--- src/rtl/conv_stream_feeder.sv ---
// Per (kernel, channel): 2 kernel words, then 61 rows x 32 column-pair fmap words; start->first out_valid is 3 edges.
// One word per cycle; in_hold freezes counters, pipeline and outputs, and gates both SRAM read enables.
module conv_stream_feeder #(
  parameter int DATA_W   = 8,
  parameter int FMAP_DIM = 64,
  parameter int KNL_DIM  = 4
) (
  input  logic                     clk,
  input  logic                     rst,
  input  logic                     in_start,
  input  logic                     in_hold,
  input  logic [2:0]               in_cfg_ci,
  input  logic [2:0]               in_cfg_co,
  output logic [10:0]              out_knl_addr,
  output logic                     out_knl_re,
  input  logic [8*DATA_W-1:0]      in_knl_rdata,
  output logic [15:0]              out_fm_addr0,
  output logic [15:0]              out_fm_addr1,
  output logic [15:0]              out_fm_addr2,
  output logic [15:0]              out_fm_addr3,
  output logic                     out_fm_re,
  input  logic [2*DATA_W-1:0]      in_fm_rdata0,
  input  logic [2*DATA_W-1:0]      in_fm_rdata1,
  input  logic [2*DATA_W-1:0]      in_fm_rdata2,
  input  logic [2*DATA_W-1:0]      in_fm_rdata3,
  output logic signed [DATA_W-1:0] out_data0,
  output logic signed [DATA_W-1:0] out_data1,
  output logic signed [DATA_W-1:0] out_data2,
  output logic signed [DATA_W-1:0] out_data3,
  output logic signed [DATA_W-1:0] out_data4,
  output logic signed [DATA_W-1:0] out_data5,
  output logic signed [DATA_W-1:0] out_data6,
  output logic signed [DATA_W-1:0] out_data7,
  output logic                     out_valid,
  output logic                     out_knl,
  output logic                     out_busy,
  output logic                     out_done
);
  localparam int OUT_DIM = FMAP_DIM - KNL_DIM + 1;
  localparam int PAIRS   = FMAP_DIM / 2;
  localparam int RW      = $clog2(OUT_DIM);
  localparam int PW      = $clog2(PAIRS);
  localparam logic [RW-1:0] R_LAST = RW'(OUT_DIM - 1);
  localparam logic [PW-1:0] P_LAST = PW'(PAIRS - 1);

  typedef enum logic [1:0] {S_IDLE, S_RUN, S_DRAIN, S_DONE} state_t;

  state_t state_q, state_d;

  logic [4:0]          k_q, k_d, c_q, c_d;
  logic [4:0]          nci_m1_q, nci_m1_d, nco_m1_q, nco_m1_d;
  logic [RW-1:0]       r_q, r_d;
  logic [PW-1:0]       p_q, p_d;
  logic                w_q, w_d, knl_ph_q, knl_ph_d;
  logic [10:0]         knl_addr_q, knl_addr_d, knl_addr_nx;
  logic [15:0]         fm_addr_q [4];
  logic [15:0]         fm_addr_d [4];
  logic [15:0]         fm_addr_nx [4];
  logic                knl_re_q, knl_re_d, fm_re_q, fm_re_d;
  logic                vld_b_q, vld_b_d, knl_b_q, knl_b_d;
  logic                vld_c_q, vld_c_d, knl_c_q, knl_c_d;
  logic [DATA_W-1:0]   data_q [8];
  logic [DATA_W-1:0]   data_d [8];
  logic [DATA_W-1:0]   lane [8];
  logic [2*DATA_W-1:0] fm_rdata [4];
  logic                adv, last_addr, busy, done;

  function automatic logic [4:0] cfg_last(input logic [2:0] cfg);
    case (cfg)
      3'd0:    return 5'd7;
      3'd1:    return 5'd15;
      3'd2:    return 5'd23;
      default: return 5'd31;
    endcase
  endfunction

  assign fm_rdata[0] = in_fm_rdata0;
  assign fm_rdata[1] = in_fm_rdata1;
  assign fm_rdata[2] = in_fm_rdata2;
  assign fm_rdata[3] = in_fm_rdata3;

  assign adv       = (state_q == S_RUN) && !in_hold;
  assign last_addr = !knl_ph_q && (p_q == P_LAST) && (r_q == R_LAST) &&
                     (c_q == nci_m1_q) && (k_q == nco_m1_q);

  // FSM: state register
  always_ff @(posedge clk or posedge rst) begin
    if (rst) state_q <= S_IDLE;
    else     state_q <= state_d;
  end

  // FSM: next state
  always_comb begin
    state_d = state_q;
    case (state_q)
      S_IDLE:  if (in_start) state_d = S_RUN;
      S_RUN:   if (adv && last_addr) state_d = S_DRAIN;
      S_DRAIN: if (!in_hold && !knl_re_q && !fm_re_q && !vld_b_q) state_d = S_DONE;
      default: state_d = S_IDLE;
    endcase
  end

  // FSM: outputs
  always_comb begin
    busy = (state_q == S_RUN) || (state_q == S_DRAIN);
    done = (state_q == S_DONE);
  end

  always_comb begin
    knl_addr_nx = 11'((int'(k_q) * (int'(nci_m1_q) + 1) + int'(c_q)) * 2 + int'(w_q));
    for (int i = 0; i < 4; i++) begin
      fm_addr_nx[i] = 16'(int'(c_q) * FMAP_DIM * PAIRS + (int'(r_q) + i) * PAIRS + int'(p_q));
    end
  end

  // Fmap words put the even column of rows r..r+3 on lanes 0..3 and the odd column on lanes 4..7.
  always_comb begin
    for (int i = 0; i < 4; i++) begin
      lane[i]     = fm_rdata[i][DATA_W-1:0];
      lane[i + 4] = fm_rdata[i][2*DATA_W-1:DATA_W];
    end
    if (knl_b_q) begin
      for (int n = 0; n < 8; n++) lane[n] = in_knl_rdata[n*DATA_W +: DATA_W];
    end
  end

  always_comb begin
    k_d        = k_q;
    c_d        = c_q;
    r_d        = r_q;
    p_d        = p_q;
    w_d        = w_q;
    knl_ph_d   = knl_ph_q;
    nci_m1_d   = nci_m1_q;
    nco_m1_d   = nco_m1_q;
    knl_addr_d = knl_addr_q;
    fm_addr_d  = fm_addr_q;
    knl_re_d   = knl_re_q;
    fm_re_d    = fm_re_q;
    vld_b_d    = vld_b_q;
    knl_b_d    = knl_b_q;
    vld_c_d    = vld_c_q;
    knl_c_d    = knl_c_q;
    data_d     = data_q;

    if ((state_q == S_IDLE) && in_start) begin
      k_d      = '0;
      c_d      = '0;
      r_d      = '0;
      p_d      = '0;
      w_d      = 1'b0;
      knl_ph_d = 1'b1;
      nci_m1_d = cfg_last(in_cfg_ci);
      nco_m1_d = cfg_last(in_cfg_co);
    end

    if (adv) begin
      knl_addr_d = knl_addr_nx;
      fm_addr_d  = fm_addr_nx;
      knl_re_d   = knl_ph_q;
      fm_re_d    = !knl_ph_q;
      if (knl_ph_q) begin
        w_d = !w_q;
        if (w_q) knl_ph_d = 1'b0;
      end else if (p_q != P_LAST) begin
        p_d = p_q + 1'b1;
      end else begin
        p_d = '0;
        if (r_q != R_LAST) begin
          r_d = r_q + 1'b1;
        end else begin
          r_d      = '0;
          knl_ph_d = 1'b1;
          if (c_q != nci_m1_q) begin
            c_d = c_q + 5'd1;
          end else begin
            c_d = '0;
            if (k_q != nco_m1_q) k_d = k_q + 5'd1;
          end
        end
      end
    end else if (!in_hold) begin
      knl_re_d = 1'b0;
      fm_re_d  = 1'b0;
    end

    // Stages B and C advance in lockstep with stage A; the SRAM keeps rdata while re is low.
    if (!in_hold) begin
      vld_b_d = knl_re_q || fm_re_q;
      knl_b_d = knl_re_q;
      vld_c_d = vld_b_q;
      if (vld_b_q) begin
        knl_c_d = knl_b_q;
        data_d  = lane;
      end
    end
  end

  always_ff @(posedge clk or posedge rst) begin
    if (rst) begin
      k_q        <= '0;
      c_q        <= '0;
      r_q        <= '0;
      p_q        <= '0;
      w_q        <= 1'b0;
      knl_ph_q   <= 1'b1;
      nci_m1_q   <= '0;
      nco_m1_q   <= '0;
      knl_addr_q <= '0;
      knl_re_q   <= 1'b0;
      fm_re_q    <= 1'b0;
      vld_b_q    <= 1'b0;
      knl_b_q    <= 1'b0;
      vld_c_q    <= 1'b0;
      knl_c_q    <= 1'b0;
      for (int i = 0; i < 4; i++) fm_addr_q[i] <= '0;
      for (int n = 0; n < 8; n++) data_q[n] <= '0;
    end else begin
      k_q        <= k_d;
      c_q        <= c_d;
      r_q        <= r_d;
      p_q        <= p_d;
      w_q        <= w_d;
      knl_ph_q   <= knl_ph_d;
      nci_m1_q   <= nci_m1_d;
      nco_m1_q   <= nco_m1_d;
      knl_addr_q <= knl_addr_d;
      knl_re_q   <= knl_re_d;
      fm_re_q    <= fm_re_d;
      vld_b_q    <= vld_b_d;
      knl_b_q    <= knl_b_d;
      vld_c_q    <= vld_c_d;
      knl_c_q    <= knl_c_d;
      fm_addr_q  <= fm_addr_d;
      data_q     <= data_d;
    end
  end

  assign out_knl_addr = knl_addr_q;
  assign out_fm_addr0 = fm_addr_q[0];
  assign out_fm_addr1 = fm_addr_q[1];
  assign out_fm_addr2 = fm_addr_q[2];
  assign out_fm_addr3 = fm_addr_q[3];
  assign out_knl_re   = knl_re_q && !in_hold;
  assign out_fm_re    = fm_re_q && !in_hold;
  assign out_data0    = data_q[0];
  assign out_data1    = data_q[1];
  assign out_data2    = data_q[2];
  assign out_data3    = data_q[3];
  assign out_data4    = data_q[4];
  assign out_data5    = data_q[5];
  assign out_data6    = data_q[6];
  assign out_data7    = data_q[7];
  assign out_valid    = vld_c_q && !in_hold;
  assign out_knl      = knl_c_q;
  assign out_busy     = busy;
  assign out_done     = done;

endmodule

--- config.mk ---
export PLATFORM = asap7
export DESIGN_NAME = conv_stream_feeder
export DESIGN_NICKNAME = d
export VERILOG_FILES = /design/src/rtl/conv_stream_feeder.sv
export SDC_FILE = /design/constraint.sdc
export NUM_CORES = 1
export LEC_CHECK = 0
export BUFFER_PORTS_ARGS = -buffer_cell BUFx2_ASAP7_75t_R
export CELL_PAD_IN_SITES_DETAIL_PLACEMENT = 0
export CELL_PAD_IN_SITES_GLOBAL_PLACEMENT = 1
export CORE_MARGIN = 1
export CORE_UTILIZATION = 42
export CORNER = TC
export DETAILED_ROUTE_END_ITERATION = 6
export PLACE_DENSITY = 0.85
export SLEW_MARGIN = 20
export SYNTH_ARGS = -nofsm -noshare
export SYNTH_HDL_FRONTEND = slang
export SYNTH_SLANG_ARGS = --single-unit
--- constraint.sdc ---
# times in ps, capacitances in fF
create_clock -name clk -period 747 [get_ports clk]
set_input_delay 0 -clock clk [delete_from_list [all_inputs] [get_ports clk]]
set_output_delay 0 -clock clk [all_outputs]
set_load 1 [all_outputs]
---- Yosys cells after proc, flatten, opt, wreduce, memory -nomap -nowiden ----
Cells that the tools add are included.
storage, ports and cells
  register bits after elaboration ......... 180
  word-level logic and storage cells ...... 134
cells by class
  add/subtract/negate cells ............... 18
  multiply operators ...................... 1
  equal/unequal tests ..................... 19
  mux-type cells .......................... 41
  bitwise gates (word level) .............. 1
  reductions and logical operators ........ 26
operators by type and width
  cell                                                                    count
  5-bit two-way mux                                                       17
  16-bit by 5-bit adder with 16-bit output                                4
  64-bit two-way mux                                                      1
  16-bit by 12-bit adder with 16-bit output                               3
  6-bit two-way mux                                                       5
  5-bit case mux with 3 select lines                                      2
  16-bit by 11-bit adder with 16-bit output                               1
  5-bit by 1-bit adder with 5-bit output (second input constant)          3
  6-bit by 2-bit adder with 7-bit output (second input constant)          2
  1-bit logical AND                                                       13
  1-bit two-way mux                                                       12
  11-bit by 1-bit adder with 11-bit output                                1
  10-bit by 5-bit adder with 10-bit output                                1
  5-bit equality test                                                     2
  5-bit by 6-bit multiplier with 10-bit output                            1
  5-bit != test                                                           2
  6-bit by 1-bit adder with 7-bit output (second input constant)          1
  5-bit by 1-bit adder with 6-bit output (second input constant)          1
  6-bit by 1-bit adder with 6-bit output (second input constant)          1
  3-bit by 1-bit equality test with 1-bit output (second input constant)  2
  3-bit by 2-bit equality test with 1-bit output (second input constant)  2
  6-bit equality test (second input constant)                             1
  1-bit zero test                                                         6
  3-bit zero test                                                         2
  other kinds (14)                                                        20

---- Logic depth before layout (Yosys ltp) ----
Gate-level depths: netlist of the first run.
  depth after elaboration ................. 9
  mapped depth ............................ 14
  gate-level depth less buffers ........... 12

---- Worst setup path after synthesis of the first run ----
OpenSTA, ideal clock, no wires.
  path type ............................... reg-to-reg
  start ................................... reg nci_m1_q[2]
  end ..................................... reg knl_addr_q[9], in the netlist out_knl_addr[9]
  library setup time ...................... 8.5 ps
  arrival time ............................ 465.8 ps
  setup slack ............................. 272.7 ps
  cell stages (with the launch flop) ...... 14
  buffers on the path ..................... 3
  clock period less this slack ............ 474.3 ps
  path through ............................ DFFASRHQNx1 > BUFx6f > BUFx12f > BUFx2 > NAND2x1 > OA21x2 > OA22x2 > OA211x2 > INVx1 > FAx1 > NOR2x1 > AO221x2 > OR3x1 > OA211x2
on the way
  cells in the longest elaborated chain, start to end .. 4
ends and longest elaborated chain
  element                                       RTL line  RTL
  start: declaration                            51        logic [4:0] nci_m1_q, nci_m1_d, nco_m1_q, nco_m1_d;
  start signal: assignment                      225       nci_m1_q <= nci_m1_d;
  5-bit by 1-bit adder with 6-bit output        110       knl_addr_nx = 11'((int'(k_q) * (int'(nci_m1_q) + 1) + int'(c_q)) * 2 + int'(w_q));
  5-bit by 6-bit multiplier with 10-bit output  110
  10-bit by 5-bit adder with 10-bit output      110
  11-bit by 1-bit adder with 11-bit output      110
  end signal: assignment                        227       knl_addr_q <= knl_addr_d;
  end: declaration                              55        logic [10:0] knl_addr_q, knl_addr_d, knl_addr_nx;
No other way between the ends.
A chain may end at the register's enable or synchronous reset.

---- Final worst setup path of the first run ----
  start ................................... reg nci_m1_q[2]
  end ..................................... reg knl_addr_q[10], in the netlist out_knl_addr[10]
The elaborated chain is that of the path after synthesis.

==> results of run 1 <==
==> placed cells by master (no fill, tap or decap), drive strengths merged <==
cell,n
BUF,738
INV,239
DFFASRHQN,158
TIEHI,158
NAND2,105
AOI21,76
OA211,76
AO21,57
OA21,43
OR3,39
AND2,28
AND3,26
XNOR2,26
OR2,22
NOR2,20
OAI21,19
AO32,10
OR4,7
AND4,6
XOR2,5
NOR3,5
OR5,4
FA,4
AOI22,3
AOI211,3
AO221,3
AO22,2
AND5,2
AO31,2
NAND3,2
OAI22,1
OA22,1
OA31,1
MAJ,1
AO33,1
OA222,1
==> flip-flops by register name (all words and copies together) (netlist names), 6 cells and up <==
register	flops
out_data0	8
out_data1	8
out_data2	8
out_data3	8
out_data4	8
out_data5	8
out_data6	8
out_data7	8
out_fm_addr0	16
out_fm_addr1	11
out_fm_addr2	10
out_fm_addr3	10
out_knl_addr	11
r_q	6
==> cell type report <==
class	count	area share, %
multi-input cells	601	31.5
flip-flops and latches	158	29.6
repair buffers	715	26.2
inverters	231	5.01
tie cells	158	3.41
clock buffers	23	2.06
well taps	134	1.93
clock inverters	8	0.339
==> power groups by stage <==
stage / Sequential (mW) / Clock, mW / Combinational, mW
after floorplan: 0.316 / 0 / 0.177
after global placement: 0.321 / 0 / 0.252
after detailed placement: 0.323 / 0 / 0.254
after CTS: 0.318 / 0.218 / 0.324
after global routing: 0.322 / 0.226 / 0.359
final: 0.319 / 0.215 / 0.344
==> repair_timing <==
action / in CTS / in global routing
hold endpoints to repair: 149 / 70
hold buffers: 322 / 102
setup buffers: 0 / 0
==> cell families after synthesis <==
group | count (synthesis)
buf+inv | 319
compound gates | 299
simple gates | 266
flops | 158
xor+xnor | 31
fa+ha+maj | 5
other cells | 1
==> worst paths after layout <==
kind | start | to | depth (start not counted)
max reg2reg | nci_m1_q[2]$_DFFE_PP0P_ | out_knl_addr[10]$_DFFE_PP0P_ | 10
max in group asynchronous | rst | out_data7[7]$_DFFE_PP0P_ | 9
min reg2reg | out_fm_addr3[6]$_DFFE_PP0P_ | out_fm_addr3[6]$_DFFE_PP0P_ | 1
max | nci_m1_q[2]$_DFFE_PP0P_ | out_knl_addr[10]$_DFFE_PP0P_ | 10
min in group asynchronous | rst | knl_ph_q$_DFF_PP1_ | 8
min | in_cfg_ci[1] | nci_m1_q[4]$_DFFE_PP0P_ | 6
==> worst max-delay path, cell delays in order, from the launching register on <==
cell         delay [ps]
DFFASRHQNx1         116
INVx1                60
OR3x1                46
FAx1                 80
INVx1                22
OR5x1                62
OR5x1                58
OR2x2                29
AOI21x1              28
OA21x2               32
OA21x2               20
==> layer usage <==
layer | wire (um) | vias up
M7 | 0 | -
M6 | 2 | 0
M3 | 2050 | 1029
M2 | 1310 | 7064
M4 | 471 | 193
M5 | 185 | 2
M1 | - | 4900
==> metrics by stage <==
stage                     util (%)  instance area, um2
after global placement        50.2                 166
after floorplan                  -                 147
after CTS                     58.9                 194
after global routing          61.3                 202
final                         61.3                 202
after detailed placement      50.2                 166
==> insert_results.sql, run 1 <==
INSERT INTO impl_metrics (metric_group, metric, value, unit) VALUES
('grt', 'first_global_vias', '11800', ''),
('routing', 'drt_first_iter_violations', '291', ''),
('grt', 'globalRoute.totalOverflow', '0', ''),
('status', 'failed_checks', 'slew limit', ''),
('sta', 'fin_crit', '569', 'ps'),
('routing', 'routed_via_density', '6.50', ''),
('yosys', 'post_synth_fa_ha_maj_area_fraction', '0.674', '%'),
('pwr', 'pwr-share-clk', '24.5', '%'),
('clocking', 'clk_pin_slew', '18', 'ps'),
('yosys', 'synth-warning-count', '1', ''),
('grt', 'global_route_wire_length_before_repair', '5840', 'um'),
('grt', 'use_m3', '22.6', '%'),
('pwr', 'peak_ir_drop_on_the_vdd_network', '1.91', 'mV'),
('sta', 'report.final.slew_viol_count', '55', ''),
('sta', 'worst-slew-pin-transition', '371', 'ps'),
('pwr', 'combinationalPowerShare', '39.1', '%'),
('worst_setup_path', 'r2r_slack', '178', 'ps'),
('pwr', 'p_sw_share', '34.3', '%'),
('yosys', 'yosys.cell_types.count', '43', ''),
('pwr', 'totalPowerFinal', '0.878', 'mW'),
('yosys', 'synth_comb_area_leader', 'compound AO/OA/AOI/OAI gates', ''),
('routing', 'drtPass1Iterations', '4', ''),
('yosys', 'yosysMostFrequentCell', 'INVx1', ''),
('yosys', 'postSynthRegisterBits', '158', ''),
('sta', 'final.setup_skew', '12.6', 'ps'),
('yosys', 'synth-simple-area-share', '17.3', '%'),
('placement', 'buffer_ports.inserted', '282', ''),
('yosys', 'synth.yosys.seq_area_share', '42.6', '%'),
('floorplan', 'initial_utilization', '42.6', '%'),
('pwr', 'power.internal', '0.577', 'mW'),
('sta', 'maxSlewHeadroom', '-16.1', '%'),
('yosys', 'dominantRegCellSynth', 'DFFASRHQNx1', ''),
('placement', 'dp_slack', '186', 'ps'),
('floorplan', 'std_cell_rows', '67', ''),
('grt', 'grt.m4_usage', '2.80', '%'),
('worst_setup_path', 'path_max_fanout', '18', ''),
('placement', 'dp.final_hpwl', '2460', 'um'),
('final_layout', 'post_layout_nonfiller_instances', '2028', ''),
('worst_setup_path', 'critPathRequiredTime', '818', 'ps'),
('yosys', 'yosys.area.top_type_share', '42.6', '%'),
('clocking', 'clock_tree.htree_level_count', '4', ''),
('sta', 'final-setup-viol-count', '0', ''),
('worst_setup_path', 'critical_path_arrival', '640', 'ps'),
('grt', 'pin_count_of_the_biggest_net_entering_global_routing', '131', ''),
('routing', 'routed_wirelength', '4020', 'um'),
('grt', 'globalRouteTotalUtil', '10.9', '%'),
('sta', 'grt_setup_unrepaired', 'no', ''),
('floorplan', 'floorplan.die_area', '412', 'um2'),
('final_layout', 'syn_to_final_growth', '43.9', '%'),
('pwr', 'power.share.sequential', '36.3', '%'),
('clocking', 'clock_path_buffers', '2', ''),
('sta', 'postLayoutSetupSlackWorst', '178', 'ps'),
('sta', 'fmax', '1760', 'MHz'),
('clocking', 'cts_root_buf', 'BUFx4', ''),
('clocking', 'clk-insertion-delay-late', '91', 'ps'),
('routing', 'drc_errors', '0', ''),
('placement', 'finalWeightedCongestion', '0.588', ''),
('yosys', 'postSynthAreaPerCell', '0.130', 'um2'),
('final_layout', 'area.sequential', '59.9', 'um2'),
('floorplan', 'core_area', '330', 'um2'),
('sta', 'worst_hold_slack', '2.61', 'ps'),
('floorplan', 'die_h', '20.3', 'um'),
('yosys', 'async_flop_share', '100', '%'),
('yosys', 'synthesis.area', '141', 'um2'),
('final_layout', 'multiInputGateArea', '63.7', 'um2'),
('final_layout', 'layout-drive-gt1-share', '50.4', '%'),
('status', 'status', 'finished, violations left', ''),
('floorplan', 'fp.dieW', '20.3', 'um'),
('final_layout', 'fill_count', '1600', ''),
('sta', 'finalSetupTns', '0', 'ps'),
('yosys', 'synth_xor_area_share', '3.56', '%');
(Power assumes the default switching activity.)
==> run 2: changes to the inputs <==
==> constraint.sdc (replaced) <==
# times in ps, capacitances in fF
create_clock -name clk -period 580 [get_ports clk]
set_input_delay 0 -clock clk [delete_from_list [all_inputs] [get_ports clk]]
set_output_delay 0 -clock clk [all_outputs]
set_load 1 [all_outputs]
==> run 2 against run 1 <==
Effect of this change:
- the flow still finishes with violations (slew limit)
- non-clock buffer count grew 1
- clock power grew 36%
- sequential share of layout area shrank 0.11 points
- first-iteration DRC count increased by 6.5%
- combinational power rose by 28%
- sequential cell count unchanged
==> insert_results.sql, run 2 (synthesized netlist as in run 1, its figures left out) <==
INSERT INTO impl_metrics (metric_group, metric, value, unit) VALUES
('clocking', 'clk_pin_slew', '18', 'ps'),
('worst_setup_path', 'path_max_fanout', '21', ''),
('final_layout', 'final_core_util', '61.5', '%'),
('worst_setup_path', 'worst_setup_path_start_kind', 'flop', ''),
('worst_setup_path', 'critical_path_arrival', '606', 'ps'),
('floorplan', 'std_cell_rows', '67', ''),
('pwr', 'combinationalPowerShare', '38.6', '%'),
('routing', 'drtPass1Iterations', '4', ''),
('pwr', 'power.share.sequential', '35.9', '%'),
('routing', 'antenna_violating_nets_post_route', '0', ''),
('routing', 'drt_first_iter_violations', '310', ''),
('final_layout', 'layout-drive-gt1-share', '50.4', '%'),
('worst_setup_path', 'critPathRequiredTime', '656', 'ps'),
('sta', 'maxSlewHeadroom', '-14.8', '%'),
('clocking', 'cts_tree', 'done', ''),
('pwr', 'peak_ir_drop_on_the_vdd_network', '2.44', 'mV'),
('final_layout', 'most_common_library_cell_in_the_layout_ignoring_fill_and_taps', 'BUFx2', ''),
('pwr', 'pwr-share-clk', '25.5', '%'),
('status', 'status', 'finished, violations left', ''),
('final_layout', 'layout.nets', '2025', ''),
('pwr', 'power.leakage', '162', 'nW'),
('sta', 'fin_crit', '530', 'ps'),
('clocking', 'clock_tree_sinks', '158', ''),
('routing', 'num_vias', '13000', ''),
('routing', 'routed_wirelength', '4050', 'um'),
('placement', 'buffer_ports.inserted', '282', ''),
('routing', 'drt-wirelength-per-cell', '1.99', 'um'),
('sta', 'final.setup_skew', '6.25', 'ps'),
('sta', 'hold_violation_count_in_the_final_report', '0', ''),
('status', 'failed_checks', 'slew limit', ''),
('sta', 'grt_setup_unrepaired', 'no', ''),
('clocking', 'cts-buffers-inserted', '17', ''),
('sta', 'report.final.slew_viol_count', '56', ''),
('sta', 'fmax', '1890', 'MHz'),
('final_layout', 'number_of_flip_flops_in_the_largest_register', '16', ''),
('grt', 'first_global_vias', '11700', ''),
('clocking', 'clock_tree.htree_level_count', '4', ''),
('worst_hold_path', 'worstHoldPathType', 'in2reg', ''),
('grt', 'pin_count_of_the_biggest_net_entering_global_routing', '129', ''),
('pwr', 'power_switching', '0.393', 'mW'),
('final_layout', 'syn_to_final_growth', '44.5', '%'),
('final_layout', 'layout.cells.most_common_list', 'BUFx2 (703), INVx1 (230), DFFASRHQNx1 (158), TIEHIx1 (158), NAND2x1 (105)', ''),
('grt', 'global_route_wire_length_before_repair', '5910', 'um'),
('placement', 'dp_slack', '62.6', 'ps'),
('floorplan', 'floorplan.die_area', '412', 'um2'),
('sta', 'final_min_period_over_clock_period', '91.3', '%'),
('clocking', 'clock_path_buffers', '2', ''),
('floorplan', 'die_h', '20.3', 'um'),
('sta', 'finalSetupTns', '0', 'ps'),
('routing', 'routed_via_density', '6.42', ''),
('sta', 'postLayoutSetupSlackWorst', '50.3', 'ps'),
('floorplan', 'top_level_ports', '283', ''),
('routing', 'm3WireLength', '2070', 'um'),
('flow_run', 'total_of_max_cap_violations', '0', ''),
('sta', 'final-setup-viol-count', '0', ''),
('pwr', 'p_sw_share', '34.3', '%'),
('pwr', 'power.internal', '0.753', 'mW'),
('clocking', 'cts_post_setup_buffers_inserted', '0', ''),
('placement', 'dp.final_hpwl', '2520', 'um'),
('sta', 'worst-slew-pin-transition', '367', 'ps'),
('pwr', 'powerDensity', '5640', 'nW/um2'),
('clocking', 'post_cts.resized_instances', '0', ''),
('floorplan', 'initial_utilization', '42.6', '%'),
('placement', 'finalWeightedCongestion', '0.583', ''),
('routing', 'drc_errors', '0', ''),
('routing', 'wl_m2', '1330', 'um'),
('grt', 'globalRoute.totalOverflow', '0', ''),
('clocking', 'cts_root_buf', 'BUFx4', ''),
('worst_setup_path', 'timing.critical_path.to_type', 'flop', ''),
('worst_setup_path', 'timing_worst_setup_path_type', 'reg2reg', ''),
('final_layout', 'diodes', '0', ''),
('clocking', 'clk-insertion-delay-late', '86', 'ps'),
('grt', 'globalRouteTotalUtil', '11.0', '%'),
('sta', 'worst_hold_slack', '5.23', 'ps'),
('floorplan', 'fp.dieW', '20.3', 'um'),
('routing', 'routed-wl-m4', '512', 'um'),
('clocking', 'cts.hold.buffers_added', '324', ''),
('floorplan', 'core_area', '330', 'um2');
## run 2: cell types whose count changed in the layout (fill, tap and decap cells not counted)
cell     previous run  this run
INVx5               1         5
INVx4               6         5
BUFx24              0         2
BUFx10             19        18
BUFx16f             2         0
BUFx2             708       703
BUFx6f              1         5
BUFx8               2         3
INVx3               2         1
BUFx3               5         6
## run 2: power by group through the flow
stage / Combinational (mW) / Clock (mW) / Sequential (mW)
2_1_floorplan: 0.228 / 0 / 0.406
3_3_place_gp: 0.325 / 0 / 0.415
3_5_place_dp: 0.326 / 0 / 0.417
4_1_cts: 0.418 / 0.295 / 0.411
5_1_grt: 0.461 / 0.306 / 0.416
6_report: 0.442 / 0.292 / 0.411
## run 2: layout make-up
type | count | area (um2)
repair buffers | 716 | 53.4
well taps | 134 | 3.91
inverters | 231 | 10.1
clock inverters | 10 | 0.933
clock buffers | 22 | 4.30
fillers | 1584 | 127
tie cells | 158 | 6.91
multi-input cells | 601 | 63.7
flip-flops and latches | 158 | 59.9
## run 2: critical path: stages, from the launching register on
cell,delay (ps)
DFFASRHQNx1,80
BUFx6f,37
XNOR2x2,43
OR3x1,42
AND3x1,23
OA211x2,34
FAx1,109
NOR2x1,31
AO221x2,49
OR3x1,31
OA211x2,35
## run 2: per-layer routing
metal | part of all wire, % | track usage [%] | vias to the layer above
M7 | 0 | 0 | -
M6 | 0 | 0 | 0
M5 | 3.6 | 2.73 | 2
M4 | 13 | 3.70 | 186
M3 | 51 | 22.9 | 1011
M2 | 33 | 24.5 | 6938
M1 | - | - | 4902
## run 2: worst paths after layout
path / endpoint / slack, ps / depth (start not counted) / start
max in group asynchronous: out_fm_addr3[9]$_DFFE_PP0P_ / 422 / 10 / rst
worst min-delay path: out_data3[1]$_DFFE_PP0P_ / 5 / 7 / in_knl_rdata[25]
worst min register to register: out_fm_addr3[6]$_DFFE_PP0P_ / 57 / 1 / out_fm_addr3[6]$_DFFE_PP0P_
worst max register to register: out_knl_addr[9]$_DFFE_PP0P_ / 50 / 10 / nci_m1_q[2]$_DFFE_PP0P_
min in group asynchronous: out_data1[1]$_DFFE_PP0P_ / 15 / 8 / rst
worst max-delay path: out_knl_addr[9]$_DFFE_PP0P_ / 50 / 10 / nci_m1_q[2]$_DFFE_PP0P_
## run 2: per-stage QoR
step,power [mW],instances,cell area (um2)
2_1_floorplan,0.634,1236,147
3_3_place_gp,0.740,1575,166
5_1_grt,1.18,2030,203
3_5_place_dp,0.743,1575,166
6_report,1.15,2030,203
4_1_cts,1.12,1931,195
==> run 3: changes to the inputs <==
--- a/config.mk
+++ b/config.mk
@@ -13,6 +13,7 @@
 export CORNER = TC
 export DETAILED_ROUTE_END_ITERATION = 6
 export PLACE_DENSITY = 0.85
+export REMOVE_ABC_BUFFERS = 1
 export SLEW_MARGIN = 20
 export SYNTH_ARGS = -nofsm -noshare
 export SYNTH_HDL_FRONTEND = slang
==> run 3 against run 2 <==
Effect of this change:
- the flow now finishes without violations
- via count grew 1.1%
- design area increased by 0.47%
- final cell count rose by 1.3%
- register-to-register slack got worse by 5 ps
- non-clock buffer count increased by 28
- die area unchanged
- utilization rose by 0.29 points
- first-iteration DRC count grew 0.97%
- count of clock-buffer cells in the layout is the same
- sequential cell count is the same
- critical path depth unchanged
- critical path type unchanged
==> insert_results.sql, run 3 (synthesized netlist as in run 1, its figures left out) <==
INSERT INTO impl_metrics (metric_group, metric, value, unit) VALUES
('status', 'status', 'complete, no violations', ''),
('clocking', 'clock_tree.htree_level_count', '4', ''),
('floorplan', 'floorplan.die_area', '412', 'um2'),
('final_layout', 'layout-drive-gt1-share', '51.1', '%'),
('clocking', 'clk-insertion-delay-late', '89', 'ps'),
('grt', 'groute.layer.m2.usage', '22.7', '%'),
('sta', 'maxSlewHeadroom', '35.0', '%'),
('grt', 'grt.m4_usage', '3.26', '%'),
('routing', 'drt_first_iter_violations', '313', ''),
('flow_run', 'total_of_max_cap_violations', '0', ''),
('clocking', 'clk_pin_slew', '17', 'ps'),
('floorplan', 'top_level_ports', '283', ''),
('routing', 'routed_wirelength', '4000', 'um'),
('floorplan', 'die_h', '20.3', 'um'),
('placement', 'dp_slack', '57.6', 'ps'),
('grt', 'grt-busiest-layer', 'M2', ''),
('worst_setup_path', 'critPathRequiredTime', '649', 'ps'),
('clocking', 'clock_tree_sinks', '158', ''),
('sta', 'worst_hold_slack', '3.13', 'ps'),
('floorplan', 'core_area', '330', 'um2'),
('sta', 'fin_crit', '534', 'ps'),
('placement', 'finalWeightedCongestion', '0.573', ''),
('worst_setup_path', 'end_point_of_the_critical_path', 'out_knl_addr[10]$_DFFE_PP0P_', ''),
('pwr', 'power.internal', '0.741', 'mW'),
('sta', 'postLayoutSetupSlackWorst', '45.6', 'ps'),
('sta', 'grt_setup_unrepaired', 'no', ''),
('final_layout', 'syn_to_final_growth', '45.2', '%'),
('worst_setup_path', 'crit-reg2reg-launch', 'nci_m1_q[2]$_DFFE_PP0P_', ''),
('placement', 'dp.final_hpwl', '2470', 'um'),
('worst_hold_path', 'worstHoldPathType', 'in2reg', ''),
('pwr', 'powerDensity', '5540', 'nW/um2'),
('worst_setup_path', 'timing.critical_path.to_type', 'flop', ''),
('routing', 'routed_via_density', '6.41', ''),
('floorplan', 'std_cell_rows', '67', ''),
('worst_setup_path', 'critical_path_arrival', '604', 'ps'),
('sta', 'hold_violation_count_in_the_final_report', '0', ''),
('final_layout', 'area.sequential', '59.9', 'um2'),
('pwr', 'p_sw_share', '34.5', '%'),
('final_layout', 'final_core_util', '61.8', '%'),
('pwr', 'power_switching', '0.390', 'mW'),
('placement', 'placed_cell_area', '167', 'um2'),
('pwr', 'combinationalPowerShare', '39.0', '%'),
('sta', 'final_min_period_over_clock_period', '92.1', '%'),
('routing', 'drtPass1Iterations', '4', ''),
('floorplan', 'initial_utilization', '42.6', '%'),
('routing', 'drt-wirelength-per-cell', '1.94', 'um'),
('final_layout', 'fill_count', '1560', ''),
('sta', 'final-setup-viol-count', '0', ''),
('placement', 'buffer_ports.inserted', '282', ''),
('grt', 'first_global_vias', '11400', ''),
('final_layout', 'multiInputGateArea', '63.7', 'um2'),
('routing', 'drc_errors', '0', ''),
('clocking', 'cts_root_buf', 'BUFx4', ''),
('routing', 'num_vias', '13200', ''),
('sta', 'report.final.slew_viol_count', '0', ''),
('grt', 'use_m3', '21.8', '%'),
('grt', 'global_route_wire_length_before_repair', '5580', 'um'),
('grt', 'globalRouteTotalUtil', '10.4', '%'),
('worst_setup_path', 'timing.reg2reg.worst_path_depth', '10', ''),
('clocking', 'cts-buffers-inserted', '17', ''),
('sta', 'worst-slew-pin-transition', '208', 'ps'),
('pwr', 'power.share.sequential', '36.7', '%'),
('sta', 'final.setup_skew', '9.80', 'ps'),
('worst_setup_path', 'path_max_fanout', '12', ''),
('floorplan', 'fp.dieW', '20.3', 'um'),
('routing', 'antenna_violating_nets_post_route', '0', ''),
('worst_setup_path', 'crit_path_from', 'nci_m1_q[2]$_DFFE_PP0P_', ''),
('worst_setup_path', 'worst_r2r_endpoint', 'out_knl_addr[10]$_DFFE_PP0P_', ''),
('final_layout', 'most_common_library_cell_in_the_layout_ignoring_fill_and_taps', 'BUFx2', ''),
('grt', 'globalRoute.totalOverflow', '0', ''),
('worst_setup_path', 'worst_setup_path_start_kind', 'flop', ''),
('sta', 'fmax', '1870', 'MHz'),
('pwr', 'totalPowerFinal', '1.13', 'mW'),
('grt', 'pin_count_of_the_biggest_net_entering_global_routing', '76', ''),
('pwr', 'power.leakage', '162', 'nW'),
('clocking', 'clock_path_buffers', '2', ''),
('clocking', 'cts_tree', 'done', ''),
('final_layout', 'number_of_flip_flops_in_the_largest_register', '16', ''),
('worst_setup_path', 'timing_worst_setup_path_type', 'reg2reg', ''),
('final_layout', 'stdcell_area', '204', 'um2'),
('pwr', 'pwr-share-clk', '24.3', '%'),
('final_layout', 'layout.nets', '2053', ''),
('final_layout', 'diodes', '0', ''),
('pwr', 'peak_ir_drop_on_the_vdd_network', '2.22', 'mV'),
('worst_setup_path', 'r2r_slack', '46', 'ps'),
('final_layout', 'layout.cells.most_common_list', 'BUFx2 (728), INVx1 (230), DFFASRHQNx1 (158), TIEHIx1 (158), NAND2x1 (105)', '');
-- run 3: changes by cell type in the layout (fill, tap and decap cells not counted), sizes merged --
cell / delta
BUF: +28
INV: -1
-- run 3: layer usage --
layer	wire [um]	share of wire, %	vias to the layer above
M1	-	-	4959
M2	1270	32	7041
M3	2060	52	968
M4	483	12	207
M5	177	4.4	4
M6	0	0	0
M7	0	0	-
-- run 3: power groups by stage --
stage                     registers (mW)  clock network (mW)  logic (mW)
after CTS                          0.412               0.277       0.416
after detailed placement           0.419                   0       0.325
after global placement             0.417                   0       0.323
after global routing               0.418               0.286       0.459
final                              0.415               0.275       0.441
after floorplan                    0.426                   0       0.197
-- run 3: layout make-up --
| cell class | instances | area share [%] |
|---|---|---|
| Multi-Input combinational cell | 601 | 31.2 |
| Sequential cell | 158 | 29.3 |
| Timing Repair Buffer | 744 | 26.8 |
| Inverter | 231 | 4.97 |
| Tie cell | 158 | 3.39 |
| Clock buffer | 22 | 2.01 |
| Tap cell | 134 | 1.91 |
| Clock inverter | 9 | 0.350 |
-- run 3: timing repair --
action,in CTS,in global routing
hold buffers,327,118
endpoints found under the hold margin,151,70
setup buffers,0,0
-- run 3: worst min-delay path by stage --
| stage | startpoint | to | slack [ps] | cells past startpoint |
|---|---|---|---|---|
| 6_report | in_fm_rdata0[8] | out_data4[0]$_DFFE_PP0P_ | 3 | 7 |
| 5_1_grt | in_knl_rdata[54] | out_data6[6]$_DFFE_PP0P_ | -0.7 | 7 |
| 4_1_cts | in_knl_rdata[25] | out_data3[1]$_DFFE_PP0P_ | -46 | 4 |
| 3_5_place_dp | rst | out_data3[6]$_DFFE_PP0P_ | 37 | 2 |
| 3_3_place_gp | rst | out_data3[6]$_DFFE_PP0P_ | 35 | 2 |
| 2_1_floorplan | in_hold | vld_c_q$_DFFE_PP0N_ | -4 | 1 |
-- run 3: stage by stage --
stage / instances / setup TNS (ps)
finish: 2057 / 0
global placement: 1581 / 0
global route: 2057 / 0
floorplan: 1148 / -20.7
detailed placement: 1581 / 0
CTS: 1939 / 0
-- run 3: critical path: stages, from the launching register on --
cell and delay, ps:
DFFASRHQNx1 99, BUFx3 45, OAI21x1 16, AO221x1 43
AND3x1 28, OA211x2 30, FAx1 119, INVx1 34
AO221x2 50, OA21x2 25, OA21x2 21
